<file path="src/rtl/uart_rx_oversampled.sv">
// UART receiver paced by an oversampling tick; 2-flop rx synchroniser,
// mid-bit start validation, 3-sample majority vote per bit, optional parity.
// Ports:
//   in_clk      system clock, rising edge
//   rst         asynchronous active-low reset
//   baud_tick   1-cycle pulse, OVERSAMPLE per bit period
//   rx          asynchronous serial line, idle high
//   data        last received word (LSB first on the line)
//   data_valid  1-cycle strobe per completed frame
//   parity_err  parity mismatch, qualified by data_valid
//   frame_err   stop bit sampled low, qualified by data_valid
//   busy        high from accepted start edge until return to idle
module uart_rx_oversampled #(
    parameter int DATA_BITS  = 8,
    parameter int PARITY     = 0,
    parameter int OVERSAMPLE = 16
) (
    input  logic                 in_clk,
    input  logic                 rst,
    input  logic                 baud_tick,
    input  logic                 rx,
    output logic [DATA_BITS-1:0] data,
    output logic                 data_valid,
    output logic                 parity_err,
    output logic                 frame_err,
    output logic                 busy
);

    localparam int CW = $clog2(OVERSAMPLE);
    localparam int IW = $clog2(DATA_BITS + 1);

    localparam logic [CW-1:0] MID  = CW'(OVERSAMPLE / 2 - 1);
    localparam logic [CW-1:0] SMP0 = CW'(OVERSAMPLE - 3);
    localparam logic [CW-1:0] SMP1 = CW'(OVERSAMPLE - 2);
    localparam logic [CW-1:0] LAST = CW'(OVERSAMPLE - 1);
    localparam logic [IW-1:0] LAST_BIT = IW'(DATA_BITS - 1);

    typedef enum logic [2:0] {
        S_IDLE,
        S_START,
        S_DATA,
        S_PAR,
        S_STOP
    } state_t;

    state_t               state;
    logic                 rx_m;
    logic                 rx_s;
    logic [CW-1:0]        cnt;
    logic [IW-1:0]        idx;
    logic                 armed;
    logic [DATA_BITS-1:0] shreg;
    logic                 par_acc;
    logic                 smp_a;
    logic                 smp_b;
    logic                 perr_i;
    logic                 ferr_i;
    logic                 done;
    logic                 vote;
    logic                 par_exp;

    // The third sample is the live synchronised line at the last tick.
    assign vote    = (smp_a & smp_b) | (smp_a & rx_s) | (smp_b & rx_s);
    assign par_exp = par_acc ^ (PARITY == 2);

    always_ff @(posedge in_clk or negedge rst) begin
        if (!rst) begin
            rx_m <= 1'b1;
            rx_s <= 1'b1;
        end else begin
            rx_m <= rx;
            rx_s <= rx_m;
        end
    end

    always_ff @(posedge in_clk or negedge rst) begin
        if (!rst) begin
            state      <= S_IDLE;
            cnt        <= '0;
            idx        <= '0;
            armed      <= 1'b1;
            shreg      <= '0;
            par_acc    <= 1'b0;
            smp_a      <= 1'b0;
            smp_b      <= 1'b0;
            perr_i     <= 1'b0;
            ferr_i     <= 1'b0;
            done       <= 1'b0;
            data       <= '0;
            data_valid <= 1'b0;
            parity_err <= 1'b0;
            frame_err  <= 1'b0;
            busy       <= 1'b0;
        end else begin
            // Frame results are published one clock after the stop tick,
            // independent of whether the next tick has arrived.
            done       <= 1'b0;
            data_valid <= done;
            if (done) begin
                data       <= shreg;
                parity_err <= perr_i;
                frame_err  <= ferr_i;
            end

            if (baud_tick) begin
                cnt <= (cnt == LAST) ? '0 : cnt + 1'b1;
                if (cnt == SMP0) smp_a <= rx_s;
                if (cnt == SMP1) smp_b <= rx_s;

                unique case (state)
                    S_IDLE: begin
                        cnt <= '0;
                        if (rx_s) begin
                            armed <= 1'b1;
                        end else if (armed) begin
                            state   <= S_START;
                            busy    <= 1'b1;
                            perr_i  <= 1'b0;
                            ferr_i  <= 1'b0;
                            par_acc <= 1'b0;
                        end
                    end

                    S_START: begin
                        if (cnt == MID) begin
                            cnt <= '0;
                            if (rx_s) begin
                                state <= S_IDLE;
                                busy  <= 1'b0;
                            end else begin
                                state <= S_DATA;
                                idx   <= '0;
                            end
                        end
                    end

                    S_DATA: begin
                        if (cnt == LAST) begin
                            shreg   <= {vote, shreg[DATA_BITS-1:1]};
                            par_acc <= par_acc ^ vote;
                            idx     <= idx + 1'b1;
                            if (idx == LAST_BIT) begin
                                state <= (PARITY != 0) ? S_PAR : S_STOP;
                            end
                        end
                    end

                    S_PAR: begin
                        if (cnt == LAST) begin
                            if (vote != par_exp) perr_i <= 1'b1;
                            state <= S_STOP;
                        end
                    end

                    S_STOP: begin
                        if (cnt == LAST) begin
                            // A low stop bit may be a break; require the
                            // line to go high before the next start.
                            if (!vote) begin
                                ferr_i <= 1'b1;
                                armed  <= 1'b0;
                            end
                            state <= S_IDLE;
                            busy  <= 1'b0;
                            done  <= 1'b1;
                        end
                    end

                    default: begin
                        state <= S_IDLE;
                        busy  <= 1'b0;
                    end
                endcase
            end
        end
    end

endmodule

</file>
<file path="config.mk">
export PLATFORM = asap7
export DESIGN_NAME = uart_rx_oversampled
export DESIGN_NICKNAME = d
export VERILOG_FILES = /design/src/rtl/uart_rx_oversampled.sv
export SDC_FILE = /design/constraint.sdc
export NUM_CORES = 1
export LEC_CHECK = 0
export BUFFER_PORTS_ARGS = -buffer_cell BUFx4_ASAP7_75t_R
export CORE_ASPECT_RATIO = 0.9
export CORE_UTILIZATION = 47
export CORNER = TC
export CTS_BUF_LIST = BUFx2_ASAP7_75t_R
export CTS_CLUSTER_DIAMETER = 5
export CTS_CLUSTER_SIZE = 10
export DETAILED_ROUTE_END_ITERATION = 6
export MAX_ROUTING_LAYER = M5
export PLACE_DENSITY = 0.67
export SYNTH_ARGS = -nofsm -noshare
export SYNTH_HDL_FRONTEND = slang
export SYNTH_SLANG_ARGS = --single-unit
export TNS_END_PERCENT = 20
</file>
<file path="constraint.sdc">
# times in ps, capacitances in fF
create_clock -name in_clk -period 340 [get_ports in_clk]
set_clock_uncertainty 20 [all_clocks]
set_input_delay 17 -clock in_clk [delete_from_list [all_inputs] [get_ports in_clk]]
set_output_delay 17 -clock in_clk [all_outputs]
set_load 0.5 [all_outputs]
</file>
<file path="asap7_excerpts/config.mk">
# From asap7/config.mk (excerpt)
# The design's config.mk overrides what is set with ?=.
export DONT_USE_CELLS          = *x1p*_ASAP7* *xp*_ASAP7*
export DONT_USE_CELLS          += SDF* ICG*
export IO_PLACER_H             ?= M4
export IO_PLACER_V             ?= M5
export PLACE_DENSITY ?= 0.60
export MIN_ROUTING_LAYER       ?= M2
export MIN_CLK_ROUTING_LAYER   ?= M4
export MAX_ROUTING_LAYER       ?= M7
</file>
<file path="asap7_excerpts/tech.lef">
# From asap7/lef/asap7_tech_1x_201209.lef (excerpt)
LAYER M2
  TYPE ROUTING ;
  DIRECTION HORIZONTAL ;
  WIDTH 0.018 ;
  PITCH 0.045 0.036 ;
END M2
LAYER M3
  TYPE ROUTING ;
  DIRECTION VERTICAL ;
  PITCH 0.036 ;
  WIDTH 0.018 ;
END M3
LAYER M4
  TYPE ROUTING ;
  DIRECTION HORIZONTAL ;
  PITCH 0.048 ;
  WIDTH 0.024 ;
END M4
LAYER M5
  TYPE ROUTING ;
  DIRECTION VERTICAL ;
  PITCH 0.048 ;
  WIDTH 0.024 ;
END M5
LAYER M6
  TYPE ROUTING ;
  DIRECTION HORIZONTAL ;
  PITCH 0.064 ;
  WIDTH 0.032 ;
END M6
LAYER M7
  TYPE ROUTING ;
  DIRECTION VERTICAL ;
  PITCH 0.064 ;
  WIDTH 0.032 ;
  TYPE ROUTING ;
  DIRECTION VERTICAL ;
END M7
# From asap7/lef/asap7sc7p5t_28_R_1x_220121a.lef (excerpt)
SITE asap7sc7p5t
  CLASS CORE ;
  SIZE 0.054 BY 0.270 ;
END asap7sc7p5t
</file>
<file path="asap7_excerpts/setRC.tcl">
# From asap7/setRC.tcl (excerpt)
# Resistance in kohm and capacitance in fF, per um of wire. Final timing uses extracted values instead.
set_layer_rc -layer M2 -resistance 4.62311E-02 -capacitance 1.84542E-01
set_layer_rc -layer M3 -resistance 3.63251E-02 -capacitance 1.53955E-01
set_layer_rc -layer M4 -resistance 2.03083E-02 -capacitance 1.89434E-01
set_layer_rc -layer M5 -resistance 1.93005E-02 -capacitance 1.71593E-01
set_layer_rc -layer M6 -resistance 1.18619E-02 -capacitance 1.76146E-01
set_layer_rc -layer M7 -resistance 1.25311E-02 -capacitance 1.47030E-01
set_wire_rc -signal -resistance 3.23151E-02 -capacitance 1.73323E-01
set_wire_rc -clock -resistance 5.13971E-02 -capacitance 1.44549E-01
</file>
<file path="asap7_excerpts/cells.lib">
/* Parts of the Liberty data used for synthesis and timing (excerpt, values as in the source). It
   holds, for a selection of cell families, the type with the most instances after synthesis (run
   1). Some cells of the worst setup path after synthesis (run 1) are included. Some of that path's
   arcs have their delay table, in full. Where several tables fit an arc's edges, the slowest sets
   its delay; tables that set no delay on this path are left out. Further tables are examples, with
   their first few index points only. Units and nominal conditions, the same in each file, are given
   once. Everything else is left out. */
/* asap7/lib/NLDM/asap7sc7p5t_INVBUF_RVT_TT_nldm_220122.lib.gz */
library (asap7sc7p5t_INVBUF_RVT_TT_nldm_211120) {
  delay_model : table_lookup;
  capacitive_load_unit (1,ff);
  leakage_power_unit : "1pW";
  time_unit : "1ps";
  voltage_unit : "1V";
  nom_temperature : 25;
  nom_voltage : 0.7;
  operating_conditions (PVT_0P7V_25C) {
    process : 1;
    temperature : 25;
    voltage : 0.7;
  }
  cell (INVx1_ASAP7_75t_R) {
    area : 0.04374;
    leakage_power () {
      value : 51.1588;
    }
    pin (Y) {
      direction : output;
      function : "!A";
    }
    pin (A) {
      direction : input;
      capacitance : 0.619928;
      rise_capacitance : 0.619928;
      fall_capacitance : 0.619647;
    }
  }
}
/* asap7/lib/NLDM/asap7sc7p5t_OA_RVT_TT_nldm_211120.lib.gz */
library (asap7sc7p5t_OA_RVT_TT_nldm_211120) {
  lu_table_template (delay_template_7x7_x1) {
    variable_1 : input_net_transition;
    variable_2 : total_output_net_capacitance;
  }
  power_lut_template (power_template_7x7_x1) {
    variable_1 : input_transition_time;
    variable_2 : total_output_net_capacitance;
  }
  cell (OA21x2_ASAP7_75t_R) {
    area : 0.10206;
    leakage_power () {
      value : 177.822;
    }
    pin (Y) {
      direction : output;
      function : "(A1 * B) + (A2 * B)";
      internal_power () {
        related_pin : "B";
        when : "(!A1 * A2)";
        rise_power (power_template_7x7_x1) {
          index_1 ("5, 10, 20");
          index_2 ("1.44, 2.88, 5.76");
          values ( \
            "0.171632, 0.179926, 0.188341", \
            "0.167973, 0.176017, 0.184647", \
            "0.163838, 0.167562, 0.176935" \
          );
        }
      }
    }
    pin (A1) {
      direction : input;
      capacitance : 0.554684;
      rise_capacitance : 0.547145;
      fall_capacitance : 0.554684;
    }
    pin (A2) {
      direction : input;
      capacitance : 0.584891;
      rise_capacitance : 0.583924;
      fall_capacitance : 0.584891;
    }
    pin (B) {
      direction : input;
      capacitance : 0.572654;
      rise_capacitance : 0.572654;
      fall_capacitance : 0.565111;
    }
  }
  cell (OAI21x1_ASAP7_75t_R) {
    area : 0.11664;
    pin (Y) {
      direction : output;
      function : "(!A1 * !A2) + (!B)";
      timing () {
        related_pin : "B";
        timing_sense : negative_unate;
        timing_type : combinational;
        when : "(!A1 * A2)";
        cell_rise (delay_template_7x7_x1) {
          index_1 ("5, 10, 20, 40, 80, 160, 320");
          index_2 ("0.72, 1.44, 2.88, 5.76, 11.52, 23.04, 46.08");
          values ( \
            "5.88369, 7.38164, 10.3578, 16.1743, 27.6714, 50.6539, 96.2304", \
            "7.60253, 9.22537, 12.1412, 17.976, 29.5605, 52.441, 97.9558", \
            "10.0604, 12.2765, 15.8883, 21.7398, 33.3176, 56.1454, 101.611", \
            "13.3827, 16.5399, 21.5145, 29.0774, 40.9278, 63.4128, 109.339", \
            "17.9001, 22.2885, 29.1687, 39.7426, 55.1024, 79.0053, 123.973", \
            "23.9921, 30.0369, 39.4875, 54.3169, 75.889, 107.361, 154.853", \
            "32.6278, 40.5544, 53.4187, 73.6242, 103.975, 147.918, 211.22" \
          );
        }
      }
    }
    pin (A1) {
      direction : input;
      capacitance : 1.1124;
      rise_capacitance : 1.1124;
      fall_capacitance : 1.09705;
    }
    pin (A2) {
      direction : input;
      capacitance : 0.952497;
      rise_capacitance : 0.952497;
      fall_capacitance : 0.952422;
    }
    pin (B) {
      direction : input;
      capacitance : 1.25069;
      rise_capacitance : 1.24855;
      fall_capacitance : 1.25069;
    }
  }
}
/* asap7/lib/NLDM/asap7sc7p5t_SEQ_RVT_TT_nldm_220123.lib */
library (asap7sc7p5t_SEQ_RVT_TT_nldm_220123) {
  power_lut_template (passive_power_template_7x1) {
    variable_1 : input_transition_time;
  }
  cell (DFFASRHQNx1_ASAP7_75t_R) {
    area : 0.37908;
    leakage_power () {
      value : 288.555;
    }
    pin (QN) {
      direction : output;
      function : "IQN";
    }
    pin (CLK) {
      direction : input;
      capacitance : 0.462899;
      rise_capacitance : 0.462899;
      fall_capacitance : 0.461096;
      internal_power () {
        when : "(!D * !RESETN * !SETN * !QN)";
        rise_power (passive_power_template_7x1) {
          index_1 ("5, 10");
          values ( \
            "0.267014, 0.264108" \
          );
        }
      }
    }
    pin (D) {
      direction : input;
      capacitance : 0.561679;
      rise_capacitance : 0.561679;
      fall_capacitance : 0.558755;
    }
    pin (RESETN) {
      direction : input;
      capacitance : 0.73979;
      rise_capacitance : 0.73979;
      fall_capacitance : 0.737324;
    }
    pin (SETN) {
      direction : input;
      capacitance : 1.07945;
      rise_capacitance : 1.07724;
      fall_capacitance : 1.07945;
    }
    ff (IQN,IQNN) {
      clear : "!SETN";
      clocked_on : "CLK";
      next_state : "!D";
      preset : "!RESETN";
    }
  }
}
/* asap7/lib/NLDM/asap7sc7p5t_SIMPLE_RVT_TT_nldm_211120.lib.gz */
library (asap7sc7p5t_SIMPLE_RVT_TT_nldm_211120) {
  lu_table_template (delay_template_7x7_x1) {
    variable_1 : input_net_transition;
    variable_2 : total_output_net_capacitance;
  }
  cell (NAND2x1_ASAP7_75t_R) {
    area : 0.08748;
    leakage_power () {
      value : 91.2355;
    }
    pin (Y) {
      direction : output;
      function : "(!A) + (!B)";
    }
    pin (A) {
      direction : input;
      capacitance : 0.990183;
      rise_capacitance : 0.990183;
      fall_capacitance : 0.953971;
    }
    pin (B) {
      direction : input;
      capacitance : 0.990331;
      rise_capacitance : 0.988843;
      fall_capacitance : 0.990331;
    }
  }
  cell (NAND2x2_ASAP7_75t_R) {
    area : 0.1458;
    pin (Y) {
      direction : output;
      function : "(!A) + (!B)";
      timing () {
        related_pin : "B";
        timing_sense : negative_unate;
        timing_type : combinational;
        cell_fall (delay_template_7x7_x1) {
          index_1 ("5, 10, 20, 40, 80, 160, 320");
          index_2 ("1.44, 2.88, 5.76, 11.52, 23.04, 46.08, 92.16");
          values ( \
            "6.6907, 8.81824, 12.998, 21.2762, 37.8452, 70.8431, 136.907", \
            "8.28015, 10.4692, 14.6821, 22.9604, 39.4887, 72.4821, 138.552", \
            "10.3667, 13.2746, 17.8812, 26.0806, 42.7069, 75.7396, 141.691", \
            "13.0418, 17.0663, 23.338, 32.9277, 49.4609, 82.2981, 148.243", \
            "16.1875, 21.5632, 30.1308, 43.3229, 62.8955, 95.7651, 161.889", \
            "19.5109, 26.8865, 38.7054, 56.6255, 83.0097, 122.877, 189.065", \
            "21.7025, 32.0302, 47.9906, 72.6383, 109.152, 162.403, 242.43" \
          );
        }
      }
    }
    pin (A) {
      direction : input;
      capacitance : 1.92205;
      rise_capacitance : 1.92205;
      fall_capacitance : 1.84754;
    }
    pin (B) {
      direction : input;
      capacitance : 2.03952;
      rise_capacitance : 2.03814;
      fall_capacitance : 2.03952;
    }
  }
  cell (OR3x1_ASAP7_75t_R) {
    area : 0.08748;
    pin (Y) {
      direction : output;
      function : "(A) + (B) + (C)";
      timing () {
        related_pin : "C";
        timing_sense : positive_unate;
        timing_type : combinational;
        cell_fall (delay_template_7x7_x1) {
          index_1 ("5, 10, 20, 40, 80, 160, 320");
          index_2 ("0.72, 1.44, 2.88, 5.76, 11.52, 23.04, 46.08");
          values ( \
            "27.9606, 31.5357, 37.4773, 47.77, 66.8839, 104.335, 178.991", \
            "29.074, 32.6708, 38.621, 48.8835, 68.0187, 105.477, 180.134", \
            "31.1625, 34.7543, 40.6799, 50.9759, 70.111, 107.56, 182.219", \
            "34.8504, 38.4776, 44.4442, 54.7112, 73.8859, 111.315, 185.969", \
            "40.131, 43.9123, 50.0861, 60.5315, 79.814, 117.305, 191.944", \
            "47.9471, 51.9898, 58.5046, 69.3361, 88.8213, 126.511, 201.259", \
            "60.1479, 64.6324, 71.6151, 82.9485, 102.859, 140.383, 215.225" \
          );
        }
      }
    }
    pin (A) {
      direction : input;
      capacitance : 0.591509;
      rise_capacitance : 0.591509;
      fall_capacitance : 0.589412;
    }
    pin (B) {
      direction : input;
      capacitance : 0.553062;
      rise_capacitance : 0.541743;
      fall_capacitance : 0.553062;
    }
    pin (C) {
      direction : input;
      capacitance : 0.553348;
      rise_capacitance : 0.540973;
      fall_capacitance : 0.553348;
    }
  }
}
</file>
Cells and area after synthesis (run 1), for the excerpt's cell types
cells by type
  cell type                      number  area of all instances (um2)
  DFFASRHQNx1                    40      15.163
  INVx1                          27      1.181
  OA21x2                         23      2.347
  NAND2x1                        20      1.750
  OAI21x1                        8       0.933
  OR3x1                          4       0.350
  NAND2x2                        2       0.292
  types not in the excerpt (27)  73      8.121
  total                          197     30.137

Cell delays on the worst setup path before layout (run 1)
No wires, ideal clock.

launch
  kind = reg-to-reg
  launch clock arrival = 0.0 ps

arc by arc
  cell type    timing arc  edge in and out  slew at the input (ps)  fanout  load capacitance (fF)  cell delay (ps)
  DFFASRHQNx1  CLK to QN   rise to fall     0.0                     6       5.88                   79.4
  NOR3x2       B to Y      fall to rise     57.2                    6       6.00                   32.6
  NAND2x2      B to Y      rise to fall     42.6                    5       3.64                   19.0
  AO32x2       A3 to Y     fall to fall     22.5                    4       4.26                   48.9
  OR3x1        C to Y      fall to fall     24.2                    3       2.82                   41.2
  OAI21x1      B to Y      fall to rise     25.8                    1       0.56                   10.5

end of the path
  arrival time = 231.7 ps
  data required time = 296.1 ps
  setup slack = 64.5 ps

==> results.toml, run 1 <==
[status]
status = "complete, no violations"

[timing]
worst_slew_margin_rel = 0.422
finalSetupViolCount = 0
rsz0062_at_grt = "false"
hold_viol_final = 0
setup_tns_ps = 0
worstMarginPinSlew_ps = 185
hold_slack_ps = 2.02
max_freq_ghz = 3.34
post-route-period-util = 0.879
period_minus_slack_ps = 299
slew_violations = 0

[placed_design]
io_buffers = 15
gp_congestion = 0.560
hpwl_um = 343
post_dp_cell_area_um2 = 34.2

[route]
drtPass1Iterations = 3
dr.max_layer_used = "M5"
vias = 1872
m2_length_um = 206
initialDrtViolationCount = 42
routed_via_density = 5.94
wirelength_um = 460
drcViolationCount = 0
wl_per_cell_um = 1.46
wl_m3_um = 208
route.m4.wl_um = 36
ant_nets = 0

[finish]
final_nets = 264
diodes = 0
final_util = 0.580
seqCellArea_um2 = 15.2
areaGrowthSynthToFinish_pct = 17.5
multiInputGateArea_um2 = 12.8
layout_common_cells = "DFFASRHQNx1 (40), TIEHIx1 (40), INVx1 (27)"
nFillCells = 340
drive_gt1_frac = 0.326
final_area_um2 = 35.4

[clock_tree]
cts.sinks = 40
numCtsBuffers = 5
clockBufferDepth = 2
clkSlewWorstSetupHoldPaths_ps = 40
htreeDepth = 2
insertion_delay_ps = 55
cts_tree = "built"
clockRootBuffer = "BUFx2"

[grt]
grt_overflow = 0
first_global_vias = 1673
grtUsageTotal = 0.0787
grt_max_degree = 41
grt_pass1_wl_um = 774

[synthesis]
synth-xor-area-share = 0.0106
async_reset_ff_frac = 1.00
synth.avg_cell_area_um2 = 0.153
yosysWarnings = 1
synth_comb_area_leader = "simple AND/OR/NAND/NOR gates"
syn-cell-area_um2 = 30.1
synth.top_cell.area_share = 0.503
synth_compound_area_frac = 0.195
yosysSeqAreaShare = 0.503
ys.flop_type = "DFFASRHQNx1"
yosysTopAreaCell = "DFFASRHQNx1"
ys_ff_latch = 40
synth_fa_ha_area_frac = 0.00435
ys_top_cells_by_area = "DFFASRHQNx1 (50%), OA21x2 (7.8%), NAND2x1 (5.8%), INVx1 (3.9%), AOI21x1 (3.9%)"
yosys.area_share.simple = 0.213
synth.distinct_cells = 34
synth_cells = 197

[worst_setup_path]
reg2reg_from = "state[2]"
crit_arrival_ps = 329
path_max_fanout = 10
reg2reg_slack_ps = 41
start_kind = "flip-flop"
critPathCaptureType = "flip-flop"
worst_path_largest_cell_delay_ps = 98
crit_buf_inv = 1
reg2reg_to = "shreg[4]"
path_depth = 5
setup.worst_path.start = "state[2]"
rr_worst_depth = 5
crit_required_ps = 370
critPathSlowestCell = "DFFASRHQNx1"
cp-endpoint = "shreg[4]"
critPathKind = "reg -> reg"
critical_path.cell_chain = "NAND2x1, NOR2x1, NAND3x1, BUFx3, AOI21x1"
cpLargestDelayFamily = "simple AND/OR/NAND/NOR gates"

[die]
die_w_um = 10.4
start_util = 0.494
dieHeight_um = 9.60
die_area_um2 = 100
rows = 27
ioPinCount = 16
core_area_um2 = 61.0

[flow_run]
max-cap-violations = 0

[pwr]
ir_worst_vdd_mv = 3.46
power_density_mw_per_mm2 = 15300
power.leakage_nw = 24.6
power_mw = 0.541

[min_path]
hold_class = "in -> async"
## kinds of logic (layout without fill, tap and decap cells)
| kind of cell | Yosys count | count (layout) |
|---|---|---|
| buffers and inverters | 36 | 61 |
| other | 1 | 40 |
| XOR/XNOR | 2 | 2 |
| AND/OR/NAND/NOR | 64 | 64 |
| AO/OA/AOI/OAI | 53 | 53 |
| adder cells (fa/ha/maj) | 1 | 1 |
| flip-flops | 40 | 40 |
## how the worst min path moves through the flow
stage,startpoint,to,slack [ps]
global placement,rx,rx_m,9
detailed placement,rx,rx_m,10
floorplan,rst,armed,-30
finish,rst,cnt[3],2
CTS,baud_tick,state[0],2
global route,baud_tick,cnt[0],1
## final cells by class
class,instances,area share
Clock inverter,3,0.00783
Multi-Input combinational cell,120,0.361
Clock buffer,5,0.0103
Tie cell,40,0.0494
Sequential cell,40,0.428
Tap cell,54,0.0445
Inverter,29,0.0367
Timing Repair Buffer,24,0.0622
## stage by stage
step,setup slack [ps],std cells
2_1_floorplan,64.5,236
3_3_place_gp,47.6,299
3_5_place_dp,47.2,299
4_1_cts,42.5,315
5_1_grt,32.7,315
6_report,41.0,315
## what timing repair did
action | CTS | global route
hold endpoints to repair | 53 | 0
resized for setup | 0 | 0
setup buffers | 0 | 0
hold buffers | 8 | 0
## flip-flops by register name, summed over array words and instances (netlist names), 3 cells and up
signal  cells
idx         4
shreg       8
cnt         4
data        8
state       3
## synthesized netlist by cell type, types with 2 or more instances
master        n
INVx2         2
OR4x1         4
AND2x2       13
DFFASRHQNx1  40
NOR3x2        2
AND4x1        4
AOI21x1      10
BUFx6f        4
OAI21x1       8
NAND2x1      20
NAND2x2       2
AO21x1        6
OR3x1         4
INVx1        27
AND3x1        5
NOR2x1        4
OA21x2       23
XNOR2x2       2
OR2x2         2
## tightest hold or removal path, cell delays in order
cell and delay, ps:
BUFx2 13, BUFx4 21, BUFx2 72
## report_power, final
| part | switching (mW) | total (mW) | internal, mW |
|---|---|---|---|
| registers | 0.0533 | 0.240 | 0.186 |
| logic | 0.106 | 0.231 | 0.126 |
| clock network | 0.0501 | 0.0699 | 0.0199 |
| total | 0.209 | 0.541 | 0.332 |
## per-layer routing
| metal | vias to the layer above | GRT usage |
|---|---|---|
| M3 | 71 | 0.110 |
| M5 | 0 | 0.0173 |
| M7 | - | - |
| M1 | 732 | - |
| M4 | 12 | 0.0221 |
| M2 | 1057 | 0.148 |
| M6 | 0 | - |
Note: power is estimated with default switching activity, not from simulation.
==> run 2, diff against run 1 <==
- clock period: 340 -> 300 ps (I/O delays scaled with it)
==> run 2 against run 1 <==
Net effect: sequential power up 10%; maximum frequency is 5.2% higher; hold slack better by 0.90 ps; combinational power increased by 25%; cell area increased by 1.9%; critical path depth unchanged; largest cell class unchanged; die area is the same; count of clock-buffer cells in the layout stayed put; first-iteration DRC count is 24% lower; wire length increased by 2.8%.
==> results.toml, run 2 (synthesis results as in run 1) <==
[status]
status = "complete, no violations"

[pwr]
seq_power_share = 0.417
internal-power_mw = 0.391
p_sw_mw = 0.242
power_frac_comb = 0.455
power.leakage_nw = 25.5
power_density_mw_per_mm2 = 17600
ir_worst_vdd_mv = 3.45
p_sw_frac = 0.383
clkPwrFrac = 0.127

[timing]
finalSetupViolCount = 0
hold_viol_final = 0
worstMarginPinSlew_ps = 177
timing.final.ws_setup_ps = 15.7
period_minus_slack_ps = 284
setup_tns_ps = 0
rsz0062_at_grt = "false"
hold_slack_ps = 2.92
slew_violations = 0
worst_slew_margin_rel = 0.448
max_freq_ghz = 3.52
post-route-period-util = 0.948

[finish]
areaGrowthSynthToFinish_pct = 19.7
final_util = 0.591
reg_top3 = "data (8), shreg (8)"
layout_common_cells = "DFFASRHQNx1 (40), TIEHIx1 (40), INVx1 (27)"
diodes = 0
drive_gt1_frac = 0.346
final_area_um2 = 36.1
final_nets = 272

[clock_tree]
clockBufferDepth = 2
insertion_delay_ps = 56
htreeDepth = 2
cts.sinks = 40
clkSlewWorstSetupHoldPaths_ps = 42
cts_tree = "built"
numCtsBuffers = 5
clockRootBuffer = "BUFx2"

[die]
start_util = 0.494
die_w_um = 10.4
rows = 27
dieHeight_um = 9.60
core_area_um2 = 61.0
die_area_um2 = 100
ioPinCount = 16

[route]
routed_via_density = 5.95
ant_nets = 0
initialDrtViolationCount = 32
vias = 1923
m2_length_um = 208
wl_per_cell_um = 1.46
wl_m3_um = 213
drcViolationCount = 0
wirelength_um = 473
drtPass1Iterations = 3
route.m4.wl_um = 41

[placed_design]
io_buffers = 15
post_dp_cell_area_um2 = 34.7
gp_congestion = 0.594
pre_cts_slack_ps = 21.4
hpwl_um = 337

[grt]
grtUsageTotal = 0.0832
first_global_vias = 1739
grt_pass1_wl_um = 815
grt_overflow = 0
grt_max_degree = 41

[worst_setup_path]
crit_arrival_ps = 315
critPathKind = "reg -> reg"
crit_required_ps = 330
path_max_fanout = 8
start_kind = "flip-flop"
critPathCaptureType = "flip-flop"

[min_path]
hold_class = "in -> async"

[flow_run]
max-cap-violations = 0
[run 2: critical path: stages, from the launching register on]
cell and delay [ps]:
DFFASRHQNx1 96, NAND2x1 30, NOR2x1 28, NAND3x1 50, BUFx3 39, AOI21x1 12
[run 2: cell type report]
| cell class | count | area [um^2] |
|---|---|---|
| Clock buffer | 5 | 0.365 |
| Clock inverter | 3 | 0.277 |
| Fill cell | 343 | 24.9 |
| Inverter | 29 | 1.30 |
| Multi-Input combinational cell | 120 | 12.8 |
| Sequential cell | 40 | 15.2 |
| Tap cell | 54 | 1.57 |
| Tie cell | 40 | 1.75 |
| Timing Repair Buffer | 32 | 2.87 |
[run 2: worst paths after layout]
kind                            startpoint        to  slack (ps)  cells past startpoint
worst max-delay path              state[0]  shreg[6]          16                      5
worst min-delay path                   rst  state[1]           3                      3
worst max register to register    state[0]  shreg[6]          16                      5
worst min register to register        rx_m      rx_s          24                      1
max in group asynchronous              rst     armed         182                      3
min in group in_clk                     rx      rx_m           7                      5
[run 2: power by group through the flow]
stage	Sequential (mW)	Clock (mW)	Combinational, mW
after CTS	0.265	0.0827	0.289
after floorplan	0.255	0	0.244
after detailed placement	0.270	0	0.284
final	0.264	0.0806	0.288
after global routing	0.269	0.0871	0.304
after global placement	0.269	0	0.283
[run 2: repair_timing]
action	in CTS	in global routing
setup buffers	0	0
hold buffers	10	0
resized for setup	0	0
hold endpoints to repair	53	0
setup endpoints to repair	0	0
[run 2: metrics by stage]
step                instances  power [mW]
detailed placement        305       0.554
global placement          305       0.552
global route              323       0.660
floorplan                 236       0.499
CTS                       323       0.637
finish                    323       0.634
[run 2: layer usage]
| metal | share of wire | GRT usage | up-vias |
|---|---|---|---|
| M1 | - | - | 749 |
| M2 | 0.44 | 0.150 | 1070 |
| M3 | 0.45 | 0.122 | 93 |
| M4 | 0.087 | 0.0233 | 11 |
| M5 | 0.021 | 0.0173 | 0 |
| M6 | 0 | - | 0 |
| M7 | 0 | - | - |
==> run 3, diff against run 2 <==
==> constraint.sdc (replaced) <==
# times in ps, capacitances in fF
create_clock -name in_clk -period 300 [get_ports in_clk]
set_clock_uncertainty 20 [all_clocks]
set_input_delay 60 -clock in_clk [delete_from_list [all_inputs] [get_ports in_clk]]
set_output_delay 60 -clock in_clk [all_outputs]
set_load 0.5 [all_outputs]
==> run 3 against run 2 <==
Net effect: sequential power is essentially flat; die area is the same; final cell count shrank 2.2%; non-clock buffer count shrank 7; utilization shrank 0.84 points; clock power is essentially flat; highest routed layer unchanged; maximum frequency grew 0.15%; first-iteration DRC count grew 6.3%; combinational power is essentially flat.
==> results.toml, run 3 (synthesis results as in run 1) <==
[finish]
areaGrowthSynthToFinish_pct = 18.0
final_area_um2 = 35.6
drive_gt1_frac = 0.328
nFillCells = 342
diodes = 0
final_nets = 265
reg_top3 = "data (8), shreg (8)"
layout_common_cells = "DFFASRHQNx1 (40), TIEHIx1 (40), INVx1 (27)"

[min_path]
hold_class = "in -> async"

[worst_setup_path]
path_max_fanout = 8
critPathSlowestCell = "DFFASRHQNx1"
reg2reg_slack_ps = 16
crit_buf_inv = 1
rr_worst_depth = 5
crit_required_ps = 331
critPathCaptureType = "flip-flop"
crit_arrival_ps = 315
critPathKind = "reg -> reg"
start_kind = "flip-flop"
reg2reg_from = "state[0]"
reg2reg_to = "shreg[3]"
worst_path_largest_cell_delay_ps = 95
cpLargestDelayFamily = "simple AND/OR/NAND/NOR gates"
critical_path.cell_chain = "NAND2x1, NOR2x1, NAND3x1, BUFx3, AOI21x1"
setup.worst_path.start = "state[0]"

[pwr]
ir_worst_vdd_mv = 3.46
power_frac_comb = 0.452
power_density_mw_per_mm2 = 17700
power_mw = 0.629
p_sw_frac = 0.383
clkPwrFrac = 0.128
internal-power_mw = 0.388
p_sw_mw = 0.241
seq_power_share = 0.420
power.leakage_nw = 25.0

[route]
drcViolationCount = 0
m2_length_um = 206
wirelength_um = 459
vias = 1887
routed_via_density = 5.97
route.m4.wl_um = 38
drtPass1Iterations = 2
initialDrtViolationCount = 34
wl_m3_um = 204
wl_per_cell_um = 1.45
dr.max_layer_used = "M5"
ant_nets = 0

[timing]
slew_violations = 0
worstMarginPinSlew_ps = 158
post-route-period-util = 0.946
rsz0062_at_grt = "false"
setup_tns_ps = 0
max_freq_ghz = 3.52
period_minus_slack_ps = 284
hold_viol_final = 0
worst_slew_margin_rel = 0.508
finalSetupViolCount = 0

[die]
die_area_um2 = 100
start_util = 0.494
rows = 27
core_area_um2 = 61.0
ioPinCount = 16
dieHeight_um = 9.60
die_w_um = 10.4

[placed_design]
post_dp_cell_area_um2 = 34.7
gp_congestion = 0.594
hpwl_um = 337
io_buffers = 15

[flow_run]
max-cap-violations = 0

[clock_tree]
post-cts-setup-buffer-count = 0
htreeDepth = 2
cts.sinks = 40
clkSlewWorstSetupHoldPaths_ps = 43
cts_resized = 0
cts_hold_buf = 2
cts_tree = "built"
clockRootBuffer = "BUFx2"
clockBufferDepth = 2
numCtsBuffers = 5
insertion_delay_ps = 56

[grt]
grt_pass1_wl_um = 793
first_global_vias = 1695
grtUsageTotal = 0.0806
grt_max_degree = 41
grt_overflow = 0

[status]
status = "complete, no violations"
## run 3: changes by cell type in the layout (fill, tap and decap cells not counted), sizes merged
| cell | delta |
|---|---|
| BUF | -7 |
## run 3: power groups by stage
stage / sequential, mW / clock, mW / combinational [mW]
4_1_cts: 0.265 / 0.0827 / 0.286
5_1_grt: 0.268 / 0.0870 / 0.300
3_5_place_dp: 0.270 / 0 / 0.284
6_report: 0.264 / 0.0808 / 0.285
3_3_place_gp: 0.269 / 0 / 0.283
2_1_floorplan: 0.255 / 0 / 0.244
## run 3: cell type report
| cell class | count | area (um^2) | area share |
|---|---|---|---|
| tap | 54 | 1.57 | 0.0443 |
| multi-input combinational | 120 | 12.8 | 0.359 |
| sequential | 40 | 15.2 | 0.426 |
| tie | 40 | 1.75 | 0.0492 |
| clock inverter | 3 | 0.277 | 0.00779 |
| clock buffer | 5 | 0.365 | 0.0103 |
| inverter | 29 | 1.30 | 0.0365 |
| timing repair buffer | 25 | 2.36 | 0.0664 |
## run 3: worst max path at each step
stage	endpoint	slack, ps	cells after the start
after floorplan	state[0]	24	5
after global placement	perr_i	22	5
after detailed placement	state[0]	21	4
after CTS	shreg[3]	17	5
after global routing	shreg[3]	3	5
final	shreg[3]	16	5
## run 3: metal layers
metal / up-vias / global-route usage
M2: 1055 / 0.149
M7: - / -
M5: 0 / 0.0165
M4: 11 / 0.0225
M3: 86 / 0.115
M6: 0 / -
M1: 735 / -
## run 3: per-stage QoR
stage                     cells  hold slack, ps   util  setup WS [ps]
after floorplan             236            13.3      -           24.5
after global placement      305            27.3  0.569           21.7
after detailed placement    305            27.0  0.569           21.4
after CTS                   315           0.857  0.582           16.9
after global routing        316            9.70  0.583           3.18
final                       316            8.42  0.583           16.2
